File: config.mk
export PLATFORM = ihp-sg13g2
export DESIGN_NAME = pc_sequencer_flat
export DESIGN_NICKNAME = d
export VERILOG_FILES = /design/src/rtl/pc_sequencer_if.sv /design/src/rtl/pc_sequencer.sv /design/src/flat_wrapper.sv
export SDC_FILE = /design/constraint.sdc
export NUM_CORES = 1
export LEC_CHECK = 0
export ABC_AREA = 1
export BUFFER_PORTS_ARGS = -buffer_cell sg13g2_buf_2
export CAP_MARGIN = 20
export CORE_AREA = 18 18 81 84
export DETAILED_ROUTE_END_ITERATION = 10
export DIE_AREA = 0 0 99 102
export SLEW_MARGIN = 25
export SYNTH_ARGS = -nofsm -noshare
export SYNTH_HDL_FRONTEND = slang
export SYNTH_SLANG_ARGS = --single-unit
File: constraint.sdc
create_clock -name CLK -period 1.32 [get_ports CLK]
set_input_delay 0 -clock CLK [delete_from_list [all_inputs] [get_ports CLK]]
set_output_delay 0 -clock CLK [all_outputs]
set_load 0.05 [all_outputs]
File: src/rtl/pc_sequencer_if.sv
// pc_sequencer_if: request/response bundle between a fetch unit and the PC sequencer.
// The master issues stall/jump/branch/call/ret; the slave returns pc and status flags.
interface pc_sequencer_if #(
  parameter int AW = 6
);
  logic          stall;
  logic          jmp_valid;
  logic [AW-1:0] jmp_target;
  logic          br_valid;
  logic [AW-1:0] br_offset;
  logic          call;
  logic          ret;
  logic [AW-1:0] pc;
  logic          pc_valid;
  logic          misalign;
  logic          ras_full;
  logic          ras_empty;
  logic          ras_err;

  modport master (
    output stall, jmp_valid, jmp_target,
    output br_valid, br_offset, call, ret,
    input  pc, pc_valid, misalign,
    input  ras_full, ras_empty, ras_err
  );

  modport slave (
    input  stall, jmp_valid, jmp_target,
    input  br_valid, br_offset, call, ret,
    output pc, pc_valid, misalign,
    output ras_full, ras_empty, ras_err
  );
endinterface

File: src/rtl/pc_sequencer.sv
// pc_sequencer: next-PC selection with jump, branch, bubble and misalign tracking.
// Define PC_RETURN_STACK_EN to build in the call/return address stack.
module pc_sequencer #(
  parameter int AW        = 6,
  parameter int STEP      = 1,
  parameter int RESET_PC  = 0,
  parameter int RAS_DEPTH = 4
) (
  input logic           CLK,
  input logic           reset,
  pc_sequencer_if.slave bus
);
  localparam logic [AW-1:0] STEP_W = AW'(STEP);
  localparam logic [AW-1:0] MASK   = AW'(STEP - 1);
  localparam logic [AW-1:0] RST_PC = AW'(RESET_PC);

  typedef enum logic {ST_BOOT, ST_RUN} state_t;

  state_t        state_q, state_d;
  logic [AW-1:0] pc_q, pc_d;
  logic          valid_q, valid_d;
  logic          mis_q, mis_d;
  logic [AW-1:0] link;
  logic [AW-1:0] br_sum;
  logic          push, pop, swap, err_set;
  logic          ret_req, ret_go;
  logic [AW-1:0] ras_top;
  logic          ras_full_w;
  logic          sel_boot, sel_ret;
  logic          sel_jmp, sel_br, sel_inc;

  assign link   = pc_q + STEP_W;
  assign br_sum = pc_q + bus.br_offset;

`ifdef PC_RETURN_STACK_EN
  localparam int CW = $clog2(RAS_DEPTH + 1);

  logic [AW-1:0] stk_q [RAS_DEPTH];
  logic [CW-1:0] cnt_q;
  logic          err_q;
  logic          ras_empty_w;

  assign ras_full_w  = (cnt_q == CW'(RAS_DEPTH));
  assign ras_empty_w = (cnt_q == '0);
  assign ras_top     = stk_q[0];
  assign ret_req     = bus.ret;
  assign ret_go      = bus.ret & ~ras_empty_w;

  // Stack as a shift register: entry 0 is the top, oldest falls off the end.
  always_ff @(posedge CLK) begin
    if (!reset) begin
      cnt_q <= '0;
      err_q <= 1'b0;
      for (int i = 0; i < RAS_DEPTH; i++) stk_q[i] <= '0;
    end else begin
      if (push) begin
        stk_q[0] <= link;
        for (int i = 1; i < RAS_DEPTH; i++)
          stk_q[i] <= stk_q[i-1];
        if (!ras_full_w) cnt_q <= cnt_q + CW'(1);
      end else if (pop) begin
        for (int i = 0; i < RAS_DEPTH - 1; i++)
          stk_q[i] <= stk_q[i+1];
        cnt_q <= cnt_q - CW'(1);
      end else if (swap) begin
        stk_q[0] <= link;
      end
      if (err_set) err_q <= 1'b1;
    end
  end

  assign bus.ras_full  = ras_full_w;
  assign bus.ras_empty = ras_empty_w;
  assign bus.ras_err   = err_q;
`else
  logic unused_ras;

  assign ras_full_w = 1'b0;
  assign ras_top    = '0;
  assign ret_req    = 1'b0;
  assign ret_go     = 1'b0;
  assign unused_ras = ^{push, pop, swap, err_set,
                        bus.call, bus.ret};

  assign bus.ras_full  = 1'b0;
  assign bus.ras_empty = 1'b1;
  assign bus.ras_err   = 1'b0;
`endif

  assign sel_boot = (state_q == ST_BOOT);
  assign sel_ret  = ~sel_boot & ret_go;
  assign sel_jmp  = ~sel_boot & ~ret_req & bus.jmp_valid;
  assign sel_br   = ~sel_boot & ~ret_req
                  & ~bus.jmp_valid & bus.br_valid;
  assign sel_inc  = ~sel_boot & ~sel_ret
                  & ~sel_jmp & ~sel_br;

  // Next-PC selection by priority; a taken redirect opens a one-cycle bubble.
  always_comb begin
    state_d = state_q;
    pc_d    = pc_q;
    valid_d = valid_q;
    mis_d   = mis_q;
    push    = 1'b0;
    pop     = 1'b0;
    swap    = 1'b0;
    err_set = 1'b0;
    if (!bus.stall) begin
      unique case (1'b1)
        sel_boot: begin
          state_d = ST_RUN;
          pc_d    = RST_PC;
          valid_d = 1'b1;
        end
        sel_ret: begin
          pc_d    = ras_top;
          valid_d = 1'b0;
          swap    = bus.call;
          pop     = ~bus.call;
        end
        sel_jmp: begin
          pc_d    = bus.jmp_target & ~MASK;
          valid_d = 1'b0;
          mis_d   = mis_q | (|(bus.jmp_target & MASK));
          push    = bus.call;
          err_set = bus.call & ras_full_w;
        end
        sel_br: begin
          pc_d    = br_sum & ~MASK;
          valid_d = 1'b0;
          mis_d   = mis_q | (|(br_sum & MASK));
          push    = bus.call;
          err_set = bus.call & ras_full_w;
        end
        sel_inc: begin
          pc_d    = link;
          valid_d = 1'b1;
          err_set = ret_req;
        end
        default: ;
      endcase
    end
  end

  // Architectural PC, bubble and sticky misalign registers.
  always_ff @(posedge CLK) begin
    if (!reset) begin
      state_q <= ST_BOOT;
      pc_q    <= RST_PC;
      valid_q <= 1'b0;
      mis_q   <= 1'b0;
    end else begin
      state_q <= state_d;
      pc_q    <= pc_d;
      valid_q <= valid_d;
      mis_q   <= mis_d;
    end
  end

  assign bus.pc       = pc_q;
  assign bus.pc_valid = valid_q;
  assign bus.misalign = mis_q;
endmodule

File: src/flat_wrapper.sv
// flat-port wrapper written by rule: the top's interface ports become plain ports
module pc_sequencer_flat 
#(
  parameter int AW        = 6,
  parameter int STEP      = 1,
  parameter int RESET_PC  = 0,
  parameter int RAS_DEPTH = 4
)
  (CLK, reset, bus_stall, bus_jmp_valid, bus_jmp_target, bus_br_valid, bus_br_offset, bus_call, bus_ret, bus_pc, bus_pc_valid, bus_misalign, bus_ras_full, bus_ras_empty, bus_ras_err);
  pc_sequencer_if #(.AW(AW)) bus_i ();
  input logic CLK;
  input logic reset;
  input wire logic [$bits(bus_i.stall)-1:0] bus_stall;
  input wire logic [$bits(bus_i.jmp_valid)-1:0] bus_jmp_valid;
  input wire logic [$bits(bus_i.jmp_target)-1:0] bus_jmp_target;
  input wire logic [$bits(bus_i.br_valid)-1:0] bus_br_valid;
  input wire logic [$bits(bus_i.br_offset)-1:0] bus_br_offset;
  input wire logic [$bits(bus_i.call)-1:0] bus_call;
  input wire logic [$bits(bus_i.ret)-1:0] bus_ret;
  output wire logic [$bits(bus_i.pc)-1:0] bus_pc;
  output wire logic [$bits(bus_i.pc_valid)-1:0] bus_pc_valid;
  output wire logic [$bits(bus_i.misalign)-1:0] bus_misalign;
  output wire logic [$bits(bus_i.ras_full)-1:0] bus_ras_full;
  output wire logic [$bits(bus_i.ras_empty)-1:0] bus_ras_empty;
  output wire logic [$bits(bus_i.ras_err)-1:0] bus_ras_err;
  assign bus_i.stall = bus_stall;
  assign bus_i.jmp_valid = bus_jmp_valid;
  assign bus_i.jmp_target = bus_jmp_target;
  assign bus_i.br_valid = bus_br_valid;
  assign bus_i.br_offset = bus_br_offset;
  assign bus_i.call = bus_call;
  assign bus_i.ret = bus_ret;
  assign bus_pc = bus_i.pc;
  assign bus_pc_valid = bus_i.pc_valid;
  assign bus_misalign = bus_i.misalign;
  assign bus_ras_full = bus_i.ras_full;
  assign bus_ras_empty = bus_i.ras_empty;
  assign bus_ras_err = bus_i.ras_err;
  pc_sequencer #(.AW(AW), .STEP(STEP), .RESET_PC(RESET_PC), .RAS_DEPTH(RAS_DEPTH)) u_core (.CLK(CLK), .reset(reset), .bus(bus_i));
endmodule
==> flow_metrics.py, run 1 <==
metrics = {
    "clock_network": {
        "h-tree-depth": 1,
        "cts_tree": "done",
        "clk_pin_slew_ns": 0.06,
        "postCtsHoldBufs": 0,
        "clk_path_buf_depth": 2,
        "clock-sinks": 8,
        "clk_latency_ns": 0.15,
        "cts_inserted_buffers": 3,
        "cts-root-buf": "buf_2",
    },
    "placed_design": {
        "gp_congestion": 0.495,
        "io_buffers": 23,
        "hpwlAfterDp_mm": 2.15,
    },
    "floorplan": {
        "nWellTaps": 0,
        "dieArea_um2": 10100,
        "ios": 30,
        "chipWidth_um": 99,
        "core-area_um2": 4010,
        "start_util": 0.269,
        "fp-row-count": 17,
        "die_h_um": 102,
    },
    "route": {
        "highest_layer": "Metal4",
        "routed_via_density": 4.91,
        "drtAntennaViolNets": 0,
        "dr.pass1.iters": 4,
        "wl_per_cell_um": 21.5,
        "metal2Wirelength_mm": 1.60,
        "drc": 0,
        "wl_metal4_um": 17,
        "drtIter0Drc": 26,
        "wirelength_mm": 2.62,
        "metal3WireLength_mm": 1.01,
        "vias": 599,
    },
    "sta": {
        "max_freq_ghz": 0.789,
        "grt_setup_unrepaired": "yes",
        "slew_violations": 0,
        "finClkSkew_ns": 0.00337,
        "period_minus_slack_ns": 1.27,
        "hold_viol_final": 0,
        "timing.final.crit_share": 0.960,
        "drv_fanout": 0,
        "tns_ns": 0,
        "worstMarginPinSlew_ns": 0.178,
        "maxSlewHeadroom": 0.929,
        "setup_viol": 0,
    },
    "critical_path": {
        "critPathCaptureType": "register",
        "cpPeakStageDelay_ns": 0.20,
        "path_cells": "nand3_1 -> buf_2 -> a21oi_2 -> o21ai_1 -> nand2_2 -> nand2_2 -> nand2_2 -> nand2_2 -> nand2_2 -> nand2_1 -> nand2_1 -> nand3_1 -> a21oi_1",
        "critPathMostFrequentCell": "nand2_2",
        "start_kind": "register",
        "crit_path_top_delay_cell": "dfrbpq_2",
        "cp.required_ns": 1.36,
        "path_max_fanout": 6,
        "arrival_ns": 1.30,
        "path_class": "register to register",
    },
    "power": {
        "power_density_nw_per_um2": 424,
        "leakagePower_nw": 164,
        "ir_drop_v": 0.00259,
    },
    "global_route": {
        "grt_overflow": 0,
        "grtUsageTotal": 0.0378,
        "antenna_found_initial": 0,
        "grt_pass1_vias": 634,
        "grt_pass1_wl_mm": 4.10,
        "grt_max_degree": 9,
    },
    "finish": {
        "multiInputGateArea_um2": 577,
        "area_delta_synth_final_pct": 29.3,
        "nNetsFinal": 143,
        "seqCellArea_um2": 394,
        "fin_util": 0.348,
        "drive_gt1_frac": 0.328,
        "diodes": 0,
        "num-fill-cells": 294,
    },
    "synthesis": {
        "ys_seq_area_frac": 0.364,
        "netlist-cell-type-count": 21,
        "ys_seq_elements": 8,
        "synth_area_per_cell_um2": 12.7,
        "yosysWarnings": 1,
        "netlist_instances": 85,
        "netlist_area_um2": 1080,
    },
    "min_path": {
        "hp-class": "primary input to register",
    },
    "run_status": {
        "status": "finished clean",
    },
    "job": {
        "maxCapViolCount": 0,
    },
}
==> synthesized netlist by cell type <==
cell type | n | area share
nor2b_1 | 2 | 0.017
xor2_1 | 1 | 0.013
nand2b_1 | 2 | 0.017
tielo | 1 | 0.0067
buf_1 | 5 | 0.034
nand2_2 | 6 | 0.061
o21ai_1 | 13 | 0.11
buf_4 | 1 | 0.013
nor2_1 | 1 | 0.0067
nor2_2 | 1 | 0.010
nor2b_2 | 1 | 0.012
inv_2 | 2 | 0.013
a21oi_1 | 17 | 0.14
and2_1 | 3 | 0.025
tiehi | 1 | 0.0067
nand3_1 | 7 | 0.059
dfrbpq_1 | 8 | 0.36
a21o_1 | 1 | 0.012
a21oi_2 | 1 | 0.013
nand2_1 | 5 | 0.034
inv_1 | 6 | 0.030
==> worst paths after layout <==
check | startpoint | end | slack, ns | cells after the start
worst min-delay path | bus_jmp_target[5] | u_core.bus.pc[5] | 0.06 | 3
worst min register to register | u_core.bus.pc_valid | u_core.bus.pc_valid | 0.35 | 2
worst max-delay path | u_core.state_q | u_core.bus.pc[5] | 0.05 | 13
worst max register to register | u_core.state_q | u_core.bus.pc[5] | 0.05 | 13
==> metrics by stage <==
stage | std cells | setup slack (ns) | area, um2 | hold slack, ns | power, mW
floorplan | 95 | 0.169 | 1150 | 0.0794 | 0.447
global placement | 115 | 0.0772 | 1330 | 0.215 | 0.483
detailed placement | 115 | 0.0361 | 1330 | 0.226 | 0.488
CTS | 118 | 0.0167 | 1360 | 0.0538 | 0.590
global route | 122 | -0.0812 | 1390 | 0.0689 | 0.617
finish | 122 | 0.0523 | 1390 | 0.0567 | 0.591
==> repair_timing <==
action                     CTS  global route
setup buffers                0             4
resized for setup            0             3
setup endpoints to repair    0             3
==> area by class of cell <==
class / instances / share of cell area
timing repair buffer: 30 / 0.188
inverter: 8 / 0.0339
tie: 12 / 0.0625
multi-input combinational: 61 / 0.414
sequential: 8 / 0.283
clock buffer: 3 / 0.0195
==> critical path, delay by kind of cell (launching register included) <==
kind	cells	cell delay [ns]
flip-flops	1	0.20
AO/OA/AOI/OAI	3	0.28
buffers and inverters	1	0.14
AND/OR/NAND/NOR	9	0.55
==> cells in the final DEF (no fill, tap or decap) <==
master    netlist  layout
tiehi           1       9
dfrbpq_1        8       7
nand2b_1        2       2
inv_2           2       2
tielo           1       3
a21o_1          1       1
nor2b_2         1       1
a21oi_2         1       1
nand2_1         5       4
o21ai_1        13      13
dfrbpq_2        0       1
buf_2           0      27
nand2_2         6       7
nor2_1          1       1
nor2_2          1       1
nand3_1         7       7
xor2_1          1       1
a21oi_1        17      17
nor2b_1         2       2
inv_1           6       6
and2_1          3       3
buf_1           5       6
==> where the power goes <==
| part | switching [mW] | total (mW) | internal (mW) |
|---|---|---|---|
| sequential | 0.00883 | 0.353 | 0.345 |
| clock | 0.0581 | 0.103 | 0.0451 |
| combinational | 0.0882 | 0.134 | 0.0458 |
| total | 0.155 | 0.591 | 0.435 |
==> logic make-up after synthesis <==
family                 share of synthesized area
flip-flops                                 0.364
XOR/XNOR                                  0.0135
other                                     0.0135
buffers and inverters                     0.0909
AND/OR/NAND/NOR                            0.241
AO/OA/AOI/OAI                              0.278
==> metal layers <==
| metal | global-route usage | vias up |
|---|---|---|
| Metal3 | 0.0546 | 4 |
| Metal4 | 0 | 0 |
| Metal5 | 0 | - |
| Metal2 | 0.101 | 245 |
| Metal1 | - | 350 |
==> flip-flops by register name (all words and copies together) (netlist names) <==
signal and cells:
u_core.bus.pc_valid 1, u_core.state_q 1, u_core.bus.pc 6
(Power assumes the default switching activity.)
==> run 2: changes to the inputs <==
Settings changed: CTS_BUF_LIST set to sg13g2_buf_16.
==> run 2 against run 1 <==
Effect of this change:
- via count is 5.3% higher
- register-to-register slack hardly changed
- global-route usage is 0.052 points higher
- critical endpoint unchanged
- die area stayed put
- non-clock buffer count is 4 higher
==> flow_metrics.py, run 2 (synthesis results as in run 1) <==
metrics = {
    "power": {
        "ir_drop_v": 0.00407,
        "power_density_nw_per_um2": 597,
        "leakagePower_nw": 160,
        "total_power_uw": 922,
    },
    "critical_path": {
        "critPathMostFrequentCell": "nand2_2",
        "path_class": "register to register",
        "critPathCaptureType": "register",
        "arrival_ns": 1.26,
        "crit_path_top_delay_cell": "dfrbpq_2",
        "cp.required_ns": 1.32,
        "path_cells": "nand3_1 -> buf_2 -> a21oi_2 -> o21ai_1 -> nand2_2 -> nand2_2 -> nand2_2 -> nand2_2 -> nand2_2 -> nand2_2 -> nand2_2 -> nand3_1 -> a21oi_1",
        "start_kind": "register",
        "path_max_fanout": 6,
        "cpPeakStageDelay_ns": 0.18,
    },
    "clock_network": {
        "clk_pin_slew_ns": 0.02,
        "clk_latency_ns": 0.12,
        "postCtsHoldBufs": 0,
        "cts_inserted_buffers": 3,
        "h-tree-depth": 1,
        "cts-root-buf": "buf_16",
        "clk_path_buf_depth": 2,
        "cts_tree": "done",
        "clock-sinks": 8,
    },
    "route": {
        "drc": 0,
        "routed_via_density": 5.01,
        "drtIter0Drc": 25,
        "vias": 631,
        "wirelength_mm": 2.73,
        "dr.pass1.iters": 4,
        "wl_per_cell_um": 21.7,
        "drtAntennaViolNets": 0,
    },
    "finish": {
        "area_delta_synth_final_pct": 43.3,
        "fin_area_um2": 1540,
        "stdcell_count": 126,
        "mostFrequentLayoutCell": "buf_2",
        "layout_common_cells": "24 x buf_2, 16 x a21oi_1, 13 x o21ai_1",
        "diodes": 0,
        "drive_gt1_frac": 0.341,
        "nNetsFinal": 147,
        "fin_util": 0.385,
        "largest_reg_flops": 6,
    },
    "sta": {
        "hold_viol_final": 0,
        "setup_viol": 0,
        "max_freq_ghz": 0.791,
        "slew_violations": 0,
        "drv_fanout": 0,
        "period_minus_slack_ns": 1.26,
        "finClkSkew_ns": 0.000620,
        "worstMarginPinSlew_ns": 0.171,
        "grt_setup_unrepaired": "yes",
        "timing.final.crit_share": 0.958,
        "maxSlewHeadroom": 0.932,
    },
    "global_route": {
        "grtUsageTotal": 0.0383,
        "antenna_found_initial": 0,
        "grt_max_degree": 9,
        "grt_overflow": 0,
        "grt_pass1_wl_mm": 4.12,
        "grt_pass1_vias": 633,
    },
    "job": {
        "maxCapViolCount": 0,
    },
    "min_path": {
        "hp-class": "primary input to register",
    },
    "run_status": {
        "status": "finished clean",
    },
    "placed_design": {
        "gp_congestion": 0.495,
        "placed_cell_area_um2": 1330,
        "placed_cells": 115,
        "hpwlAfterDp_mm": 2.15,
        "io_buffers": 23,
    },
    "floorplan": {
        "chipWidth_um": 99,
        "core-area_um2": 4010,
        "die_h_um": 102,
        "nWellTaps": 0,
        "start_util": 0.269,
        "ios": 30,
        "dieArea_um2": 10100,
        "fp-row-count": 17,
    },
}
run 2: changes by cell type in the layout (fill, tap and decap cells not counted), sizes merged:
cell / previous run / this run
buf: 33 / 37
run 2: final timing paths:
kind / endpoint / slack [ns] / cells after the start / from
worst min-delay path: u_core.bus.pc[5] / 0.10 / 3 / bus_jmp_target[5]
worst max-delay path: u_core.bus.pc[5] / 0.06 / 13 / u_core.state_q
worst min register to register: u_core.bus.pc_valid / 0.34 / 2 / u_core.bus.pc_valid
worst max register to register: u_core.bus.pc[5] / 0.06 / 13 / u_core.state_q
run 2: where the power goes:
part,switching (mW),internal [mW]
logic,0.0908,0.0487
registers,0.00910,0.348
clock network,0.0951,0.330
total,0.195,0.726
run 2: worst max-delay path: cells and delay by family (launching register included):
family,cells,cell delay [ns]
AND/OR/NAND/NOR,9,0.53
AO/OA/AOI/OAI,3,0.27
flip-flops,1,0.18
buffers and inverters,1,0.14
run 2: through the flow:
step	setup TNS [ns]	setup slack (ns)	hold WS [ns]
after floorplan	0	0.169	0.0794
after global placement	0	0.0772	0.215
after detailed placement	0	0.0361	0.226
after CTS	0	0.0187	0.0981
after global routing	-0.0993	-0.0927	0.121
final	0	0.0555	0.100
run 2: metal layers:
metal	vias up	routed length, um	track usage
Metal5	-	0	0
Metal2	258	1590	0.101
Metal1	357	-	-
Metal3	16	1030	0.0565
Metal4	0	107	0
run 2: cell type report:
class | count | area [um2]
Clock buffer | 3 | 136
Fill cell | 277 | 2470
Inverter | 8 | 47.2
Multi-Input combinational cell | 61 | 590
Sequential cell | 8 | 394
Tie cell | 12 | 87.1
Timing Repair Buffer | 34 | 290
run 2: what timing repair did:
item,CTS,global route
setup buffers,0,8
resized for setup,0,6
endpoints found under the hold margin,0,0
endpoints found under the setup margin,0,3
==> run 3: changes to the inputs <==
Settings changed: CELL_PAD_IN_SITES_DETAIL_PLACEMENT set to 0, CELL_PAD_IN_SITES_GLOBAL_PLACEMENT set to 2, CORE_AREA 18 18 81 84 to not set, CORE_MARGIN set to 18, CORE_UTILIZATION set to 27, DIE_AREA 0 0 99 102 to not set, PLACE_DENSITY_LB_ADDON set to 0.1.
==> run 3 against run 2 <==
Effect of this change:
- final cell count down 2.4%
- critical path type unchanged
- maximum frequency up 2.8%
- via count down 3.8%
- largest power group unchanged
==> flow_metrics.py, run 3 (synthesis results as in run 1) <==
metrics = {
    "run_status": {
        "status": "finished clean",
    },
    "clock_network": {
        "clk_pin_slew_ns": 0.02,
        "postCtsHoldBufs": 0,
        "cts-root-buf": "buf_16",
        "clk_latency_ns": 0.12,
        "h-tree-depth": 1,
        "cts_inserted_buffers": 3,
        "clk_path_buf_depth": 2,
        "cts_tree": "done",
        "clock-sinks": 8,
    },
    "floorplan": {
        "fp-row-count": 16,
        "die_h_um": 99.2,
        "ios": 30,
        "core-area_um2": 3800,
        "nWellTaps": 0,
        "chipWidth_um": 99.2,
        "start_util": 0.283,
        "dieArea_um2": 9840,
    },
    "sta": {
        "period_minus_slack_ns": 1.23,
        "grt_setup_unrepaired": "yes",
        "hold_viol_final": 0,
        "worstMarginPinSlew_ns": 0.173,
        "maxSlewHeadroom": 0.931,
        "fin_ws_ns": 0.0897,
        "timing.final.crit_share": 0.932,
        "slew_violations": 0,
        "setup_viol": 0,
        "finClkSkew_ns": 0.00163,
        "max_freq_ghz": 0.813,
        "drv_fanout": 0,
    },
    "critical_path": {
        "cp.required_ns": 1.31,
        "critPathCaptureType": "register",
        "cpPeakStageDelay_ns": 0.18,
        "path_cells": "nand3_1 -> buf_8 -> a21oi_2 -> o21ai_1 -> nand2_2 -> nand2_2 -> nand2_2 -> nand2_2 -> nand2_2 -> nand2_2 -> nand2_2 -> nand3_1 -> a21oi_1",
        "r2r-end": "u_core.bus.pc[5]",
        "r2r_cells": 13,
        "path_max_fanout": 8,
        "critPathMostFrequentCell": "nand2_2",
        "path_buf_inv": 1,
        "path_class": "register to register",
        "start_kind": "register",
        "arrival_ns": 1.22,
        "rrSetupSlack_ns": 0.09,
        "crit_family": "simple AND/OR/NAND/NOR gates",
        "crit_path_top_delay_cell": "dfrbpq_2",
        "worstReg2RegStart": "u_core.state_q",
    },
    "route": {
        "drc": 0,
        "wirelength_mm": 2.56,
        "wl_per_cell_um": 20.8,
        "drtIter0Drc": 11,
        "routed_via_density": 4.93,
        "dr.pass1.iters": 4,
        "vias": 607,
        "drtAntennaViolNets": 0,
    },
    "placed_design": {
        "dp_slack_ns": 0.0653,
        "io_buffers": 23,
        "hpwlAfterDp_mm": 2.01,
        "placed_cell_area_um2": 1350,
        "gp_congestion": 0.471,
    },
    "global_route": {
        "grt_pass1_vias": 676,
        "grt_overflow": 0,
        "antenna_found_initial": 0,
        "grt_pass1_wl_mm": 4.11,
        "grt_max_degree": 9,
        "grtUsageTotal": 0.0414,
    },
    "job": {
        "maxCapViolCount": 0,
    },
    "finish": {
        "seqCellArea_um2": 394,
        "area_delta_synth_final_pct": 41.8,
        "largest_reg_flops": 6,
        "multiInputGateArea_um2": 581,
        "mostFrequentLayoutCell": "buf_2",
        "fin_area_um2": 1530,
        "drive_gt1_frac": 0.333,
        "fin_util": 0.402,
        "layout_common_cells": "23 x buf_2, 17 x a21oi_1, 13 x o21ai_1",
        "diodes": 0,
        "num-fill-cells": 250,
        "nNetsFinal": 144,
    },
    "min_path": {
        "holdPathEnd": "u_core.state_q",
        "min_path_cells": 3,
        "hp-class": "primary input to register",
        "hold_path_startpoint": "reset",
    },
    "power": {
        "power_density_nw_per_um2": 599,
        "ir_drop_v": 0.00428,
        "leakagePower_nw": 150,
    },
}
[run 3: changes by cell type in the layout (fill, tap and decap cells not counted), sizes merged]
| cell | change |
|---|---|
| buf | -3 |
[run 3: cell type report]
cell class | instances | share of cell area
multi-input cells | 61 | 0.380
flip-flops and latches | 8 | 0.258
repair buffers | 31 | 0.185
clock buffers | 3 | 0.0891
tie cells | 12 | 0.0570
inverters | 8 | 0.0309
[run 3: worst max-delay path by stage]
stage          depth (start not counted)                to              from
6_report                              13  u_core.bus.pc[5]    u_core.state_q
5_1_grt                               13  u_core.bus.pc[5]    u_core.state_q
4_1_cts                               12  u_core.bus.pc[5]    u_core.state_q
3_5_place_dp                          12  u_core.bus.pc[5]    u_core.state_q
3_3_place_gp                          12  u_core.bus.pc[5]    u_core.state_q
2_1_floorplan                         10  u_core.bus.pc[5]  u_core.bus.pc[0]
[run 3: routing by layer]
layer / track usage / up-vias / wire [um]
Metal1: - / 351 / -
Metal3: 0.0690 / 7 / 1150
Metal2: 0.100 / 249 / 1400
Metal5: 0 / - / 0
Metal4: 0 / 0 / 12
[run 3: stage by stage]
step	power (mW)	hold WS (ns)	TNS, ns	instances
after floorplan	0.447	0.0794	0	95
after global routing	0.953	0.109	-0.0458	123
after CTS	0.915	0.0936	0	120
after detailed placement	0.488	0.222	0	117
after global placement	0.488	0.225	0	117
final	0.915	0.0963	0	123
[run 3: worst min-delay path, stage by stage]
cell	delay (ns)
buf_2	0.11
inv_1	0.04
a21oi_1	0.03
[run 3: report_power, final]
part           internal (mW)  total, mW  switching (mW)
Sequential             0.348      0.356         0.00887
Combinational         0.0479      0.136          0.0879
Clock                  0.330      0.422          0.0922
[run 3: what timing repair did]
item	CTS	global route
gates resized for setup	0	5
setup endpoints to repair	0	2
setup buffers	0	3
